`src/rtl/cmn_free_list_if.sv`:
```
// Allocation/release bus of the free-list pool. The master side is the consumer
// that requests and returns entries; the slave side is the free list itself.
interface cmn_free_list_if #(
  parameter int ENTRY_NUM = 16,
  parameter int ALLOC_NUM = 4,
  parameter int REL_NUM   = 4
);
  localparam int AWIDTH = $clog2(ENTRY_NUM);
  localparam int CWIDTH = $clog2(ENTRY_NUM + 1);

  logic [ALLOC_NUM-1:0]                 alloc_req;
  logic [ALLOC_NUM-1:0]                 alloc_gnt;
  logic [ALLOC_NUM-1:0][ENTRY_NUM-1:0]  alloc_idx_oh;
  logic [ALLOC_NUM-1:0][AWIDTH-1:0]     alloc_idx_bin;
  logic [REL_NUM-1:0]                   rel_vld;
  logic [REL_NUM-1:0][AWIDTH-1:0]       rel_idx_bin;
  logic                                 flush;
  logic [CWIDTH-1:0]                    free_cnt;
  logic                                 empty;
  logic                                 err_dbl_free;

  modport master (
    output alloc_req, rel_vld, rel_idx_bin, flush,
    input  alloc_gnt, alloc_idx_oh, alloc_idx_bin, free_cnt, empty, err_dbl_free
  );

  modport slave (
    input  alloc_req, rel_vld, rel_idx_bin, flush,
    output alloc_gnt, alloc_idx_oh, alloc_idx_bin, free_cnt, empty, err_dbl_free
  );
endinterface

```
`src/rtl/cmn_free_list.sv`:
```
// Free-list owner for a pool of ENTRY_NUM entries: grants up to ALLOC_NUM lowest
// free indices per cycle, accepts REL_NUM releases, supports flush and flags bad releases.
module cmn_free_list #(
  parameter int ENTRY_NUM = 16,
  parameter int ALLOC_NUM = 4,
  parameter int REL_NUM   = 4
) (
  input  logic           clk,
  input  logic           rst,
  cmn_free_list_if.slave bus
);
  localparam int AWIDTH = $clog2(ENTRY_NUM);
  localparam int CWIDTH = $clog2(ENTRY_NUM + 1);
  localparam logic [ENTRY_NUM-1:0] ONE_V = {{(ENTRY_NUM-1){1'b0}}, 1'b1};

  function automatic logic [ENTRY_NUM-1:0] lowest_one(input logic [ENTRY_NUM-1:0] v);
    return v & (~v + ONE_V);
  endfunction

  function automatic logic [AWIDTH-1:0] oh2bin(input logic [ENTRY_NUM-1:0] oh);
    logic [AWIDTH-1:0] b;
    b = '0;
    for (int i = 0; i < ENTRY_NUM; i++) begin
      b = b | (oh[i] ? AWIDTH'(i) : {AWIDTH{1'b0}});
    end
    return b;
  endfunction

  function automatic logic [CWIDTH-1:0] popcount(input logic [ENTRY_NUM-1:0] v);
    logic [CWIDTH-1:0] c;
    c = '0;
    for (int i = 0; i < ENTRY_NUM; i++) begin
      c = c + CWIDTH'(v[i]);
    end
    return c;
  endfunction

  logic [ENTRY_NUM-1:0]                free_vec_q, free_vec_d;
  logic [CWIDTH-1:0]                   free_cnt_q, free_cnt_d;
  logic                                empty_q;
  logic                                err_q, err_d;
  logic [ENTRY_NUM-1:0]                srch_s;
  logic [ALLOC_NUM-1:0][ENTRY_NUM-1:0] cand_oh_s;
  logic [ALLOC_NUM-1:0][AWIDTH-1:0]    cand_bin_s;
  logic [ALLOC_NUM-1:0]                cand_vld_s;
  logic [ALLOC_NUM-1:0]                gnt_s;
  logic [ENTRY_NUM-1:0]                alloc_mask_s;
  logic [ENTRY_NUM-1:0]                rel_mask_s;
  logic [ENTRY_NUM-1:0]                rel_oh_s;
  logic                                rel_err_s;
  logic                                in_range_s;

  // Candidate k is the k-th lowest free entry: peel off the lowest set bit each step.
  always_comb begin
    srch_s     = free_vec_q;
    cand_oh_s  = '0;
    cand_bin_s = '0;
    cand_vld_s = '0;
    for (int k = 0; k < ALLOC_NUM; k++) begin
      cand_vld_s[k] = |srch_s;
      cand_oh_s[k]  = lowest_one(srch_s);
      cand_bin_s[k] = oh2bin(cand_oh_s[k]);
      srch_s        = srch_s & ~cand_oh_s[k];
    end
  end

  // Per-lane grant and the set of entries taken this cycle.
  always_comb begin
    gnt_s        = bus.alloc_req & cand_vld_s & {ALLOC_NUM{~bus.flush}};
    alloc_mask_s = '0;
    for (int i = 0; i < ALLOC_NUM; i++) begin
      alloc_mask_s = alloc_mask_s | (gnt_s[i] ? cand_oh_s[i] : {ENTRY_NUM{1'b0}});
    end
  end

  // Release mask; a release of an already-free, duplicated or out-of-range index is an error.
  always_comb begin
    rel_mask_s = '0;
    rel_oh_s   = '0;
    rel_err_s  = 1'b0;
    in_range_s = 1'b0;
    for (int j = 0; j < REL_NUM; j++) begin
      in_range_s = ({{(32-AWIDTH){1'b0}}, bus.rel_idx_bin[j]} < 32'(ENTRY_NUM));
      rel_oh_s   = (bus.rel_vld[j] && in_range_s) ? (ONE_V << bus.rel_idx_bin[j])
                                                  : {ENTRY_NUM{1'b0}};
      rel_err_s  = rel_err_s | (bus.rel_vld[j] & ~in_range_s)
                 | (|(rel_oh_s & (free_vec_q | rel_mask_s)));
      rel_mask_s = rel_mask_s | rel_oh_s;
    end
  end

  // Next pool state; flush overrides both grants and releases.
  always_comb begin
    free_vec_d = bus.flush ? {ENTRY_NUM{1'b1}} : ((free_vec_q & ~alloc_mask_s) | rel_mask_s);
    free_cnt_d = popcount(free_vec_d);
    err_d      = err_q | (rel_err_s & ~bus.flush);
  end

  // Pool state, count and sticky error registers.
  always_ff @(posedge clk or posedge rst) begin
    if (rst) begin
      free_vec_q <= {ENTRY_NUM{1'b1}};
      free_cnt_q <= CWIDTH'(ENTRY_NUM);
      empty_q    <= 1'b0;
      err_q      <= 1'b0;
    end else begin
      free_vec_q <= free_vec_d;
      free_cnt_q <= free_cnt_d;
      empty_q    <= (free_cnt_d == {CWIDTH{1'b0}});
      err_q      <= err_d;
    end
  end

  assign bus.alloc_gnt     = gnt_s;
  assign bus.alloc_idx_oh  = cand_oh_s;
  assign bus.alloc_idx_bin = cand_bin_s;
  assign bus.free_cnt      = free_cnt_q;
  assign bus.empty         = empty_q;
  assign bus.err_dbl_free  = err_q;
endmodule

```
`src/flat_wrapper.sv`:
```
// flat-port wrapper written by rule: the top's interface ports become plain ports
module cmn_free_list_flat 
#(
  parameter int ENTRY_NUM = 16,
  parameter int ALLOC_NUM = 4,
  parameter int REL_NUM   = 4
)
  (clk, rst, bus_alloc_req, bus_rel_vld, bus_rel_idx_bin, bus_flush, bus_alloc_gnt, bus_alloc_idx_oh, bus_alloc_idx_bin, bus_free_cnt, bus_empty, bus_err_dbl_free);
  cmn_free_list_if #(.ENTRY_NUM(ENTRY_NUM), .ALLOC_NUM(ALLOC_NUM), .REL_NUM(REL_NUM)) bus_i ();
  input  logic clk;
  input  logic rst;
  input wire logic [$bits(bus_i.alloc_req)-1:0] bus_alloc_req;
  input wire logic [$bits(bus_i.rel_vld)-1:0] bus_rel_vld;
  input wire logic [$bits(bus_i.rel_idx_bin)-1:0] bus_rel_idx_bin;
  input wire logic [$bits(bus_i.flush)-1:0] bus_flush;
  output wire logic [$bits(bus_i.alloc_gnt)-1:0] bus_alloc_gnt;
  output wire logic [$bits(bus_i.alloc_idx_oh)-1:0] bus_alloc_idx_oh;
  output wire logic [$bits(bus_i.alloc_idx_bin)-1:0] bus_alloc_idx_bin;
  output wire logic [$bits(bus_i.free_cnt)-1:0] bus_free_cnt;
  output wire logic [$bits(bus_i.empty)-1:0] bus_empty;
  output wire logic [$bits(bus_i.err_dbl_free)-1:0] bus_err_dbl_free;
  assign bus_i.alloc_req = bus_alloc_req;
  assign bus_i.rel_vld = bus_rel_vld;
  assign bus_i.rel_idx_bin = bus_rel_idx_bin;
  assign bus_i.flush = bus_flush;
  assign bus_alloc_gnt = bus_i.alloc_gnt;
  assign bus_alloc_idx_oh = bus_i.alloc_idx_oh;
  assign bus_alloc_idx_bin = bus_i.alloc_idx_bin;
  assign bus_free_cnt = bus_i.free_cnt;
  assign bus_empty = bus_i.empty;
  assign bus_err_dbl_free = bus_i.err_dbl_free;
  cmn_free_list #(.ENTRY_NUM(ENTRY_NUM), .ALLOC_NUM(ALLOC_NUM), .REL_NUM(REL_NUM)) u_core (.clk(clk), .rst(rst), .bus(bus_i));
endmodule
```
`config.mk`:
```
export PLATFORM = asap7
export DESIGN_NAME = cmn_free_list_flat
export DESIGN_NICKNAME = d
export VERILOG_FILES = /design/src/rtl/cmn_free_list_if.sv /design/src/rtl/cmn_free_list.sv /design/src/flat_wrapper.sv
export SDC_FILE = /design/constraint.sdc
export NUM_CORES = 1
export LEC_CHECK = 0
export ABC_AREA = 1
export BUFFER_PORTS_ARGS = -buffer_cell BUFx2_ASAP7_75t_R
export CAP_MARGIN = 20
export CORE_UTILIZATION = 45
export CORNER = WC
export DETAILED_ROUTE_END_ITERATION = 10
export PLACE_DENSITY = 0.71
export SLEW_MARGIN = 25
export SYNTH_ARGS = -nofsm -noshare
export SYNTH_HDL_FRONTEND = slang
export SYNTH_SLANG_ARGS = --single-unit
export TNS_END_PERCENT = 30
```
`constraint.sdc`:
```
# times in ps, capacitances in fF
create_clock -name clk -period 1300 [get_ports clk]
set_input_delay 130 -clock clk [delete_from_list [all_inputs] [get_ports clk]]
set_output_delay 130 -clock clk [all_outputs]
set_load 2 [all_outputs]
```
==> results of run 1 <==
worst register-to-register path, delay by kind of cell, from the launching register on:
kind            cells  stage delay (ps)
compound gates      6              196
fa+ha+maj           6              334
buf+inv             9              278
flops               1              113
simple gates       10              392
cell type report:
type	instances	area (um^2)	share of cell area [%]
sequential	23	8.719	9.369
inverter	143	6.474	6.956
timing repair buffer	263	19.51	20.96
tap	92	2.683	2.883
multi-input combinational	505	54.03	58.06
clock buffer	4	0.3791	0.4073
tie	29	1.268	1.363
power breakdown:
part	internal (mW)	leakage, nW	total, mW	switching (mW)
clock network	0.00386	5.89	0.00884	0.00498
logic	0.0196	1240	0.0480	0.0272
registers	0.0166	66.1	0.0175	0.000838
total	0.0400	1310	0.0743	0.0330
how the worst max path moves through the flow:
stage	to	cells after the start
2_1_floorplan	u_core.bus.free_cnt[3]$_DFF_PP0_	32
4_1_cts	u_core.bus.free_cnt[3]$_DFF_PP0_	31
5_1_grt	u_core.bus.free_cnt[3]$_DFF_PP0_	31
3_3_place_gp	u_core.bus.free_cnt[3]$_DFF_PP0_	32
6_report	u_core.bus.free_cnt[3]$_DFF_PP0_	31
3_5_place_dp	u_core.bus.free_cnt[3]$_DFF_PP0_	32
state kept, by name, indices dropped and copies added (netlist names):
name and cells:
u_core.bus.empty 1, u_core.bus.err_dbl_free 1, u_core.free_vec_q 16, u_core.bus.free_cnt 5
placed cells by master, fill, tap and decap left out, types with 13 or more instances in the layout:
cell type and n:
BUFx2 249, INVx1 129, NOR2x1 71, AND3x1 48
NAND2x1 46, AO21x1 34, AOI21x1 33, OA21x2 31
AND4x1 30, AND2x2 26, OAI21x1 26, OR4x1 26
DFFASRHQNx1 23, TIEHIx1 23, OR5x1 19, AO221x1 18
OA211x2 16, NAND2x2 13, INVx2 13, OR3x1 13
BUFx3 13
cell families (layout without fill, tap and decap cells):
group                      Yosys count  after routing
adders and majority gates           10             10
DFF                                 23             23
buffers and inverters              198            410
AOI/OAI and AO/OA                  171            171
and+or+nand+nor                    323            323
other                                2             29
xor gates and xnor gates             1              1
stage by stage:
step                cells  setup TNS (ps)  hold slack, ps
global placement     1030          -28.67           85.49
floorplan             755          -278.9           77.64
detailed placement   1030          -102.7           82.55
finish               1059          -139.0           84.54
global route         1059          -478.8           87.98
CTS                  1051          -82.69           84.15
synth_stat cells:
| cell type | count | area share, % |
|---|---|---|
| INVx1 | 137 | 8.2 |
| NOR2x2 | 7 | 1.4 |
| TIELOx1 | 1 | 0.060 |
| NOR3x1 | 3 | 0.66 |
| NAND3x1 | 5 | 1.1 |
| AOI21x1 | 33 | 5.3 |
| AO21x1 | 34 | 4.1 |
| BUFx6f | 3 | 0.60 |
| AO22x1 | 3 | 0.54 |
| OA21x2 | 31 | 4.3 |
| AND3x1 | 48 | 5.7 |
| FAx1 | 10 | 2.8 |
| OAI21x1 | 26 | 4.1 |
| AO221x1 | 18 | 3.6 |
| OR2x2 | 1 | 0.12 |
| OA211x2 | 16 | 2.6 |
| XOR2x2 | 1 | 0.22 |
| BUFx3 | 2 | 0.24 |
| AND2x2 | 26 | 3.1 |
| INVx3 | 1 | 0.10 |
| NAND2x1 | 46 | 5.5 |
| OR3x1 | 13 | 1.6 |
| TIEHIx1 | 1 | 0.060 |
| AOI221x1 | 8 | 2.2 |
| NAND2x2 | 13 | 2.6 |
| AND5x1 | 11 | 1.8 |
| INVx2 | 5 | 0.40 |
| BUFx2 | 50 | 5.0 |
| AO32x1 | 2 | 0.32 |
| OR5x1 | 19 | 3.0 |
| DFFASRHQNx1 | 23 | 12 |
| AND4x1 | 30 | 4.2 |
| OR4x1 | 26 | 3.6 |
| NOR2x1 | 75 | 9.0 |
per-layer routing:
layer | vias up | part of all wire, %
M2 | 4017 | 31
M4 | 104 | 17
M1 | 2928 | -
M6 | 0 | 0
M7 | - | 0
M3 | 717 | 47
M5 | 0 | 4.3
repair_timing:
| action | CTS | global route |
|---|---|---|
| gates resized for setup | 9 | 3 |
| setup buffers | 17 | 8 |
| endpoints found under the setup margin | 5 | 6 |
| pin swaps | 24 | 18 |
==> reports/metrics.csv, run 1 <==
metric;value;unit
die_area;217.4;um^2
cp_common_cell;INVx1;
ys_seq_area_share;11.93;%
design_area;93.06;um^2
r2r-start;u_core.free_vec_q[1]$_DFF_PP1_;
power_density;798.9;nW/um^2
r2r-end;u_core.bus.free_cnt[3]$_DFF_PP0_;
port_buffers;111;
synthSimpleGateAreaFrac;43.37;%
p_leak;1314;nW
placement.cell_area;90.24;um^2
die_h;14.74;um
synthCells;728;
rrSetupSlack;-40;ps
drt-initial-drc-count;169;
wirelength_m2;708;um
fin_crit_sh;103.1;%
grt_pass1_vias;6803;
post-place-ws;-39.13;ps
fin_ws;-40.06;ps
viasPerCell;7.333;
critPathKind;reg2reg;
cp-start-kind;flop;
cp-end-kind;flop;
use_m3;24.83;%
maxSlewHeadroom;37.22;%
drv_cap;0;
max_freq;0.7462;GHz
m2_usage;27.77;%
wl_m4;387;um
clockRootBuffer;BUFx4;
syn_area;73.09;um^2
yosys.area_share.xor_xnor;0.2194;%
synth_comb_area_leader;simple AND/OR/NAND/NOR gates;
worstPathRequired;1349;ps
ys_types;34;
synthAdderAreaFrac;2.793;%
grt_overflow;0;
clockBufferDepth;2;
rsz0062_at_grt;yes;
final_antenna_net_count;0;
clock_skew;5.067;ps
cp-startpoint;u_core.free_vec_q[1]$_DFF_PP1_;
gp_congestion;0.6376;
cts_sinks;23;
status;complete, but fails checks;
htreeDepth;1;
firstDrtPassIters;4;
ir_drop;0.3623;mV
yosys_warnings;1;
grt_max_degree;24;
fin_nets;1005;
initial_core_util;46.37;%
ys_ff_latch;23;
path_buf_inv;9;
min_path_cells;1;
hp-class;reg2reg;
cp.arrival;1389;ps
routedWlPerCell;2.144;um
syn_area_per_cell;0.1004;um^2
wirelength;2270;um
crit_family;simple AND/OR/NAND/NOR gates;
critPathMaxStageDelay;113;ps
cpMaxStageDelayCell;DFFASRHQNx1;
utilization;59.05;%
clock_latency;77;ps
top_usage_layer;M2;
core;157.6;um^2
fp-row-count;46;
ff2ff_path_depth;31;
final-max-slew-violation-count;0;
hold_viol;0;
numCtsBuffers;3;
min_period;1340;ps
drc;0;
die_w;14.74;um
dpl.hpwl;1965;um
holdBufCountCts;0;
path_max_fanout;6;
grt_pass1_wl;3380;um
io_pins;118;
setup_viol_count_final;5;
m4_usage;3.835;%
hp-start;u_core.bus.err_dbl_free$_DFF_PP0_;
track_usage;12.28;%
synth_compound_area_share;27.05;%
total_power;74.35;uW
cts_tree;done;
drive_above_1_share;39.40;%
num_antenna_cells;0;
worstMarginPinSlew;200.9;ps
dr_wl_m3;1075;um
violations;negative setup slack;
dr_total_vias;7766;
clkTransAtPathRegs;38;ps
area_delta_synth_final;27.33;%
fill_cells;920;
min_to;u_core.bus.err_dbl_free$_DFF_PP0_;
(Power assumes the default switching activity.)
==> run 2, diff against run 1 <==
--- a/config.mk
+++ b/config.mk
@@ -11,8 +11,8 @@
 export CORE_UTILIZATION = 45
 export CORNER = WC
 export DETAILED_ROUTE_END_ITERATION = 10
+export GPL_TIMING_DRIVEN = 0
 export PLACE_DENSITY = 0.71
-export SLEW_MARGIN = 25
 export SYNTH_ARGS = -nofsm -noshare
 export SYNTH_HDL_FRONTEND = slang
 export SYNTH_SLANG_ARGS = --single-unit
==> reports/metrics.csv, run 2 (same netlist as run 1, synthesis figures left out) <==
metric;value;unit
firstDrtPassIters;4;
dr_total_vias;7573;
final-max-slew-violation-count;0;
die_w;14.74;um
ir_drop;0.4313;mV
fp-row-count;46;
viasPerCell;7.403;
drv_cap;0;
multiInputGateArea;54.31;um^2
cp-end-kind;flop;
cp_common_cell;FAx1;
cp.arrival;1472;ps
drc;0;
die_area;217.4;um^2
crit_family;simple AND/OR/NAND/NOR gates;
cpMaxStageDelayCell;DFFASRHQNx1;
cp-start-kind;flop;
fin_setup_tns;-546.0;ps
grt_pass1_wl;3294;um
p_leak;1288;nW
fill_cells;939;
path_buf_inv;8;
design_area;91.66;um^2
routedWlPerCell;2.159;um
maxSlewHeadroom;52.11;%
register_area;8.719;um^2
drt-initial-drc-count;254;
htreeDepth;1;
dpl.hpwl;1824;um
ff2ff_path_depth;31;
clock_latency;76;ps
rsz0062_at_grt;yes;
track_usage;11.98;%
grt_pass1_vias;6495;
top_register;u_core.free_vec_q;
hold_viol;0;
critical_path_depth;31;
initial_core_util;46.37;%
fin_nets;969;
clock_skew;5.911;ps
num_antenna_cells;0;
numCtsBuffers;3;
violations;negative setup slack;
placement.cell_area;85.19;um^2
setup_viol_count_final;6;
area_delta_synth_final;25.41;%
grt_max_degree;17;
fin_ws;-123.3;ps
io_pins;118;
critPathKind;reg2reg;
final_antenna_net_count;0;
port_buffers;106;
largest_register_ff_count;16;
clockBufferDepth;2;
critPathMaxStageDelay;124;ps
utilization;58.16;%
clockRootBuffer;BUFx4;
cts_tree;done;
final_common_cell;BUFx2;
core;157.6;um^2
status;complete, but fails checks;
path_max_fanout;5;
worstPathRequired;1349;ps
final_cell_mix;BUFx2 (205), INVx1 (128), NOR2x1 (69);
fin_crit_sh;109.5;%
worstMarginPinSlew;153.2;ps
min_period;1423;ps
gp_congestion;0.6212;
die_h;14.74;um
hp-class;in2async;
clkTransAtPathRegs;39;ps
wirelength;2209;um
power_density;843.8;nW/um^2
max_freq;0.7026;GHz
cts_sinks;23;
grt_overflow;0;
drive_above_1_share;37.81;%
==> run 2: changes by cell type in the layout (fill, tap and decap cells not counted), moves of 2 or more <==
cell,previous run,this run
NOR2x2,11,13
BUFx6f,2,11
NAND2x2,13,18
NAND2x1,46,41
BUFx2,249,205
NOR2x1,71,69
BUFx3,13,10
==> run 2: where the power goes <==
part           internal [mW]  total (mW)  switching (mW)  leakage, nW
registers             0.0166      0.0174        0.000765         66.1
clock network        0.00578      0.0106         0.00485         9.19
logic                 0.0205      0.0493          0.0276         1210
total                 0.0429      0.0774          0.0332         1290
==> run 2: metrics by stage <==
stage                     worst slack [ps]  power [mW]  cells  hold slack [ps]
final                               -123.3     0.07735   1023            61.73
after global routing                -177.0     0.07978   1023            61.58
after CTS                           -111.6     0.07684   1015            62.10
after detailed placement            -254.4     0.06357    954            83.66
after global placement              -248.2     0.06321    953            84.48
after floorplan                     -87.42     0.05259    755            77.64
==> run 2: layout make-up <==
class	instances	share of cell area (%)
Multi-Input combinational cell	505	59.25
Timing Repair Buffer	172	14.49
Sequential cell	23	9.512
Inverter	143	7.078
Buffer	55	4.804
Tap cell	92	2.927
Tie cell	29	1.384
Clock buffer	4	0.5567
==> run 2: worst paths after layout <==
| kind | end | start | slack (ps) |
|---|---|---|---|
| max | u_core.bus.empty$_DFF_PP0_ | u_core.free_vec_q[0]$_DFF_PP1_ | -123 |
| min | u_core.bus.free_cnt[3]$_DFF_PP0_ | rst | 62 |
| max reg2reg | u_core.bus.empty$_DFF_PP0_ | u_core.free_vec_q[0]$_DFF_PP1_ | -123 |
| min reg2reg | u_core.bus.err_dbl_free$_DFF_PP0_ | u_core.bus.err_dbl_free$_DFF_PP0_ | 84 |
| max in group asynchronous | u_core.free_vec_q[4]$_DFF_PP1_ | rst | 1148 |
| min in group clk | u_core.bus.err_dbl_free$_DFF_PP0_ | u_core.bus.err_dbl_free$_DFF_PP0_ | 84 |
==> run 2: timing repair <==
action	CTS	global route
pin swaps	42	18
setup buffers	57	8
gates cloned	0	0
hold endpoints to repair	0	0
endpoints found under the setup margin	6	6
hold buffers	0	0
resized for setup	17	1
==> run 2: per-layer routing <==
| layer | wire length, um | share of wire (%) | vias up | global-route usage, % |
|---|---|---|---|---|
| M1 | - | - | 2857 | - |
| M2 | 726 | 33 | 3922 | 28.79 |
| M3 | 1025 | 46 | 718 | 23.40 |
| M4 | 393 | 18 | 76 | 3.761 |
| M5 | 65 | 2.9 | 0 | 2.181 |
| M6 | 0 | 0 | 0 | 0 |
| M7 | 0 | 0 | - | 0 |
==> run 3, diff against run 2 <==
--- a/config.mk
+++ b/config.mk
@@ -8,11 +8,13 @@
 export ABC_AREA = 1
 export BUFFER_PORTS_ARGS = -buffer_cell BUFx2_ASAP7_75t_R
 export CAP_MARGIN = 20
-export CORE_UTILIZATION = 45
+export CELL_PAD_IN_SITES_DETAIL_PLACEMENT = 1
+export CELL_PAD_IN_SITES_GLOBAL_PLACEMENT = 2
+export CORE_UTILIZATION = 30
 export CORNER = WC
 export DETAILED_ROUTE_END_ITERATION = 10
 export GPL_TIMING_DRIVEN = 0
-export PLACE_DENSITY = 0.71
+export PLACE_DENSITY_LB_ADDON = 0.1
 export SYNTH_ARGS = -nofsm -noshare
 export SYNTH_HDL_FRONTEND = slang
 export SYNTH_SLANG_ARGS = --single-unit
==> reports/metrics.csv, run 3 (same netlist as run 1, synthesis figures left out) <==
metric;value;unit
cts_sinks;23;
numCtsBuffers;3;
grt_pass1_wl;4075;um
critPathKind;reg2reg;
drt-initial-drc-count;161;
r2r-start;u_core.free_vec_q[0]$_DFF_PP1_;
largest_register_ff_count;16;
fin_ws;-110.2;ps
cts_tree;done;
gp_congestion;0.5895;
critical_path_depth;33;
top_register;u_core.free_vec_q;
ff2ff_path_depth;33;
p_leak;1292;nW
clock_latency;78;ps
cpMaxStageDelayCell;DFFASRHQNx1;
hp-class;in2async;
status;complete, but fails checks;
placedCellCount;976;
die_area;310.0;um^2
area_delta_synth_final;26.37;%
final_common_cell;BUFx2;
initial_core_util;30.54;%
io_pins;118;
critPathMaxStageDelay;100;ps
drc;0;
ir_drop;0.4747;mV
final_antenna_net_count;0;
power_density;839.5;nW/um^2
cp-start-kind;flop;
track_usage;10.71;%
design_area;92.36;um^2
num_antenna_cells;0;
cp-end-kind;flop;
r2r-end;u_core.bus.free_cnt[2]$_DFF_PP0_;
viasPerCell;7.277;
fill_cells;1705;
final-max-slew-violation-count;0;
clock_skew;5.982;ps
register_area;8.719;um^2
cp.arrival;1482;ps
htreeDepth;1;
multiInputGateArea;54.50;um^2
grt_pass1_vias;7133;
die_h;17.61;um
max_freq;0.7091;GHz
fin_crit_sh;108.5;%
worstPathRequired;1371;ps
setup_viol_count_final;6;
stdcell_count;1044;
port_buffers;106;
clkTransAtPathRegs;40;ps
firstDrtPassIters;4;
path_max_fanout;6;
placement.cell_area;85.83;um^2
cp-startpoint;u_core.free_vec_q[0]$_DFF_PP1_;
grt_max_degree;16;
grt_overflow;0;
core;239.3;um^2
rsz0062_at_grt;yes;
clockRootBuffer;BUFx4;
final_cell_mix;BUFx2 (205), INVx1 (123), NOR2x1 (68);
hold_viol;0;
crit_family;simple AND/OR/NAND/NOR gates;
dpl.hpwl;2359;um
holdBufCountCts;0;
worstMarginPinSlew;143.1;ps
path_buf_inv;11;
cp-endpoint;u_core.bus.free_cnt[2]$_DFF_PP0_;
utilization;38.59;%
die_w;17.61;um
routedWlPerCell;2.698;um
maxSlewHeadroom;55.28;%
rrSetupSlack;-110;ps
drive_above_1_share;38.71;%
fp-row-count;57;
violations;negative setup slack;
drv_cap;0;
clockBufferDepth;2;
dr_total_vias;7597;
fin_nets;968;
hold_slack;64.19;ps
wirelength;2817;um
min_period;1410;ps
## run 3: cell types whose count changed in the layout (fill, tap and decap cells not counted)
cell,previous run,this run
INVx1,128,123
INVx2,14,19
BUFx6f,11,9
NAND2x1,41,39
NAND2x2,18,20
AND3x1,48,47
AND3x2,0,1
BUFx3,10,11
NOR2x1,69,68
NOR2x2,13,14
## run 3: where the power goes
group	leakage [nW]	switching, mW	total [mW]	internal, mW
registers	66.1	0.000579	0.0172	0.0166
clock network	9.19	0.00505	0.0108	0.00579
logic	1220	0.0284	0.0495	0.0198
total	1290	0.0341	0.0775	0.0422
## run 3: what timing repair did
action	CTS	global route
resized for setup	25	2
pin swaps	36	30
setup buffers	47	17
gates cloned	1	0
setup endpoints to repair	6	6
## run 3: worst min path at each step
stage	from	slack [ps]	endpoint	cells past startpoint
6_report	rst	64	u_core.bus.free_cnt[0]$_DFF_PP0_	2
5_1_grt	rst	64	u_core.bus.free_cnt[0]$_DFF_PP0_	2
4_1_cts	rst	64	u_core.bus.free_cnt[0]$_DFF_PP0_	2
3_5_place_dp	u_core.bus.err_dbl_free$_DFF_PP0_	82	u_core.bus.err_dbl_free$_DFF_PP0_	1
3_3_place_gp	u_core.bus.err_dbl_free$_DFF_PP0_	82	u_core.bus.err_dbl_free$_DFF_PP0_	1
2_1_floorplan	u_core.bus.err_dbl_free$_DFF_PP0_	78	u_core.bus.err_dbl_free$_DFF_PP0_	1
## run 3: per-stage QoR
stage	power [mW]	worst slack, ps	TNS, ps
final	0.07754	-110.2	-495.3
after floorplan	0.05259	-87.42	-278.9
after global placement	0.06422	-274.3	-1366
after detailed placement	0.06489	-286.0	-1417
after CTS	0.07749	-134.8	-651.0
after global routing	0.08058	-173.2	-876.6
## run 3: layout make-up
class / instances / share of cell area [%]
Tie cell: 29 / 1.373
Inverter: 143 / 7.103
Sequential cell: 23 / 9.440
Timing Repair Buffer: 172 / 14.25
Tap cell: 114 / 3.599
Clock buffer: 4 / 0.5525
Buffer: 54 / 4.672
Multi-Input combinational cell: 505 / 59.01
## run 3: routing by layer
metal,global-route usage [%],vias up,wire length (um)
M2,23.08,4187,1033
M1,-,2856,-
M5,1.931,0,80
M4,2.237,88,243
M7,0,-,0
M3,24.14,466,1461
M6,0,0,0
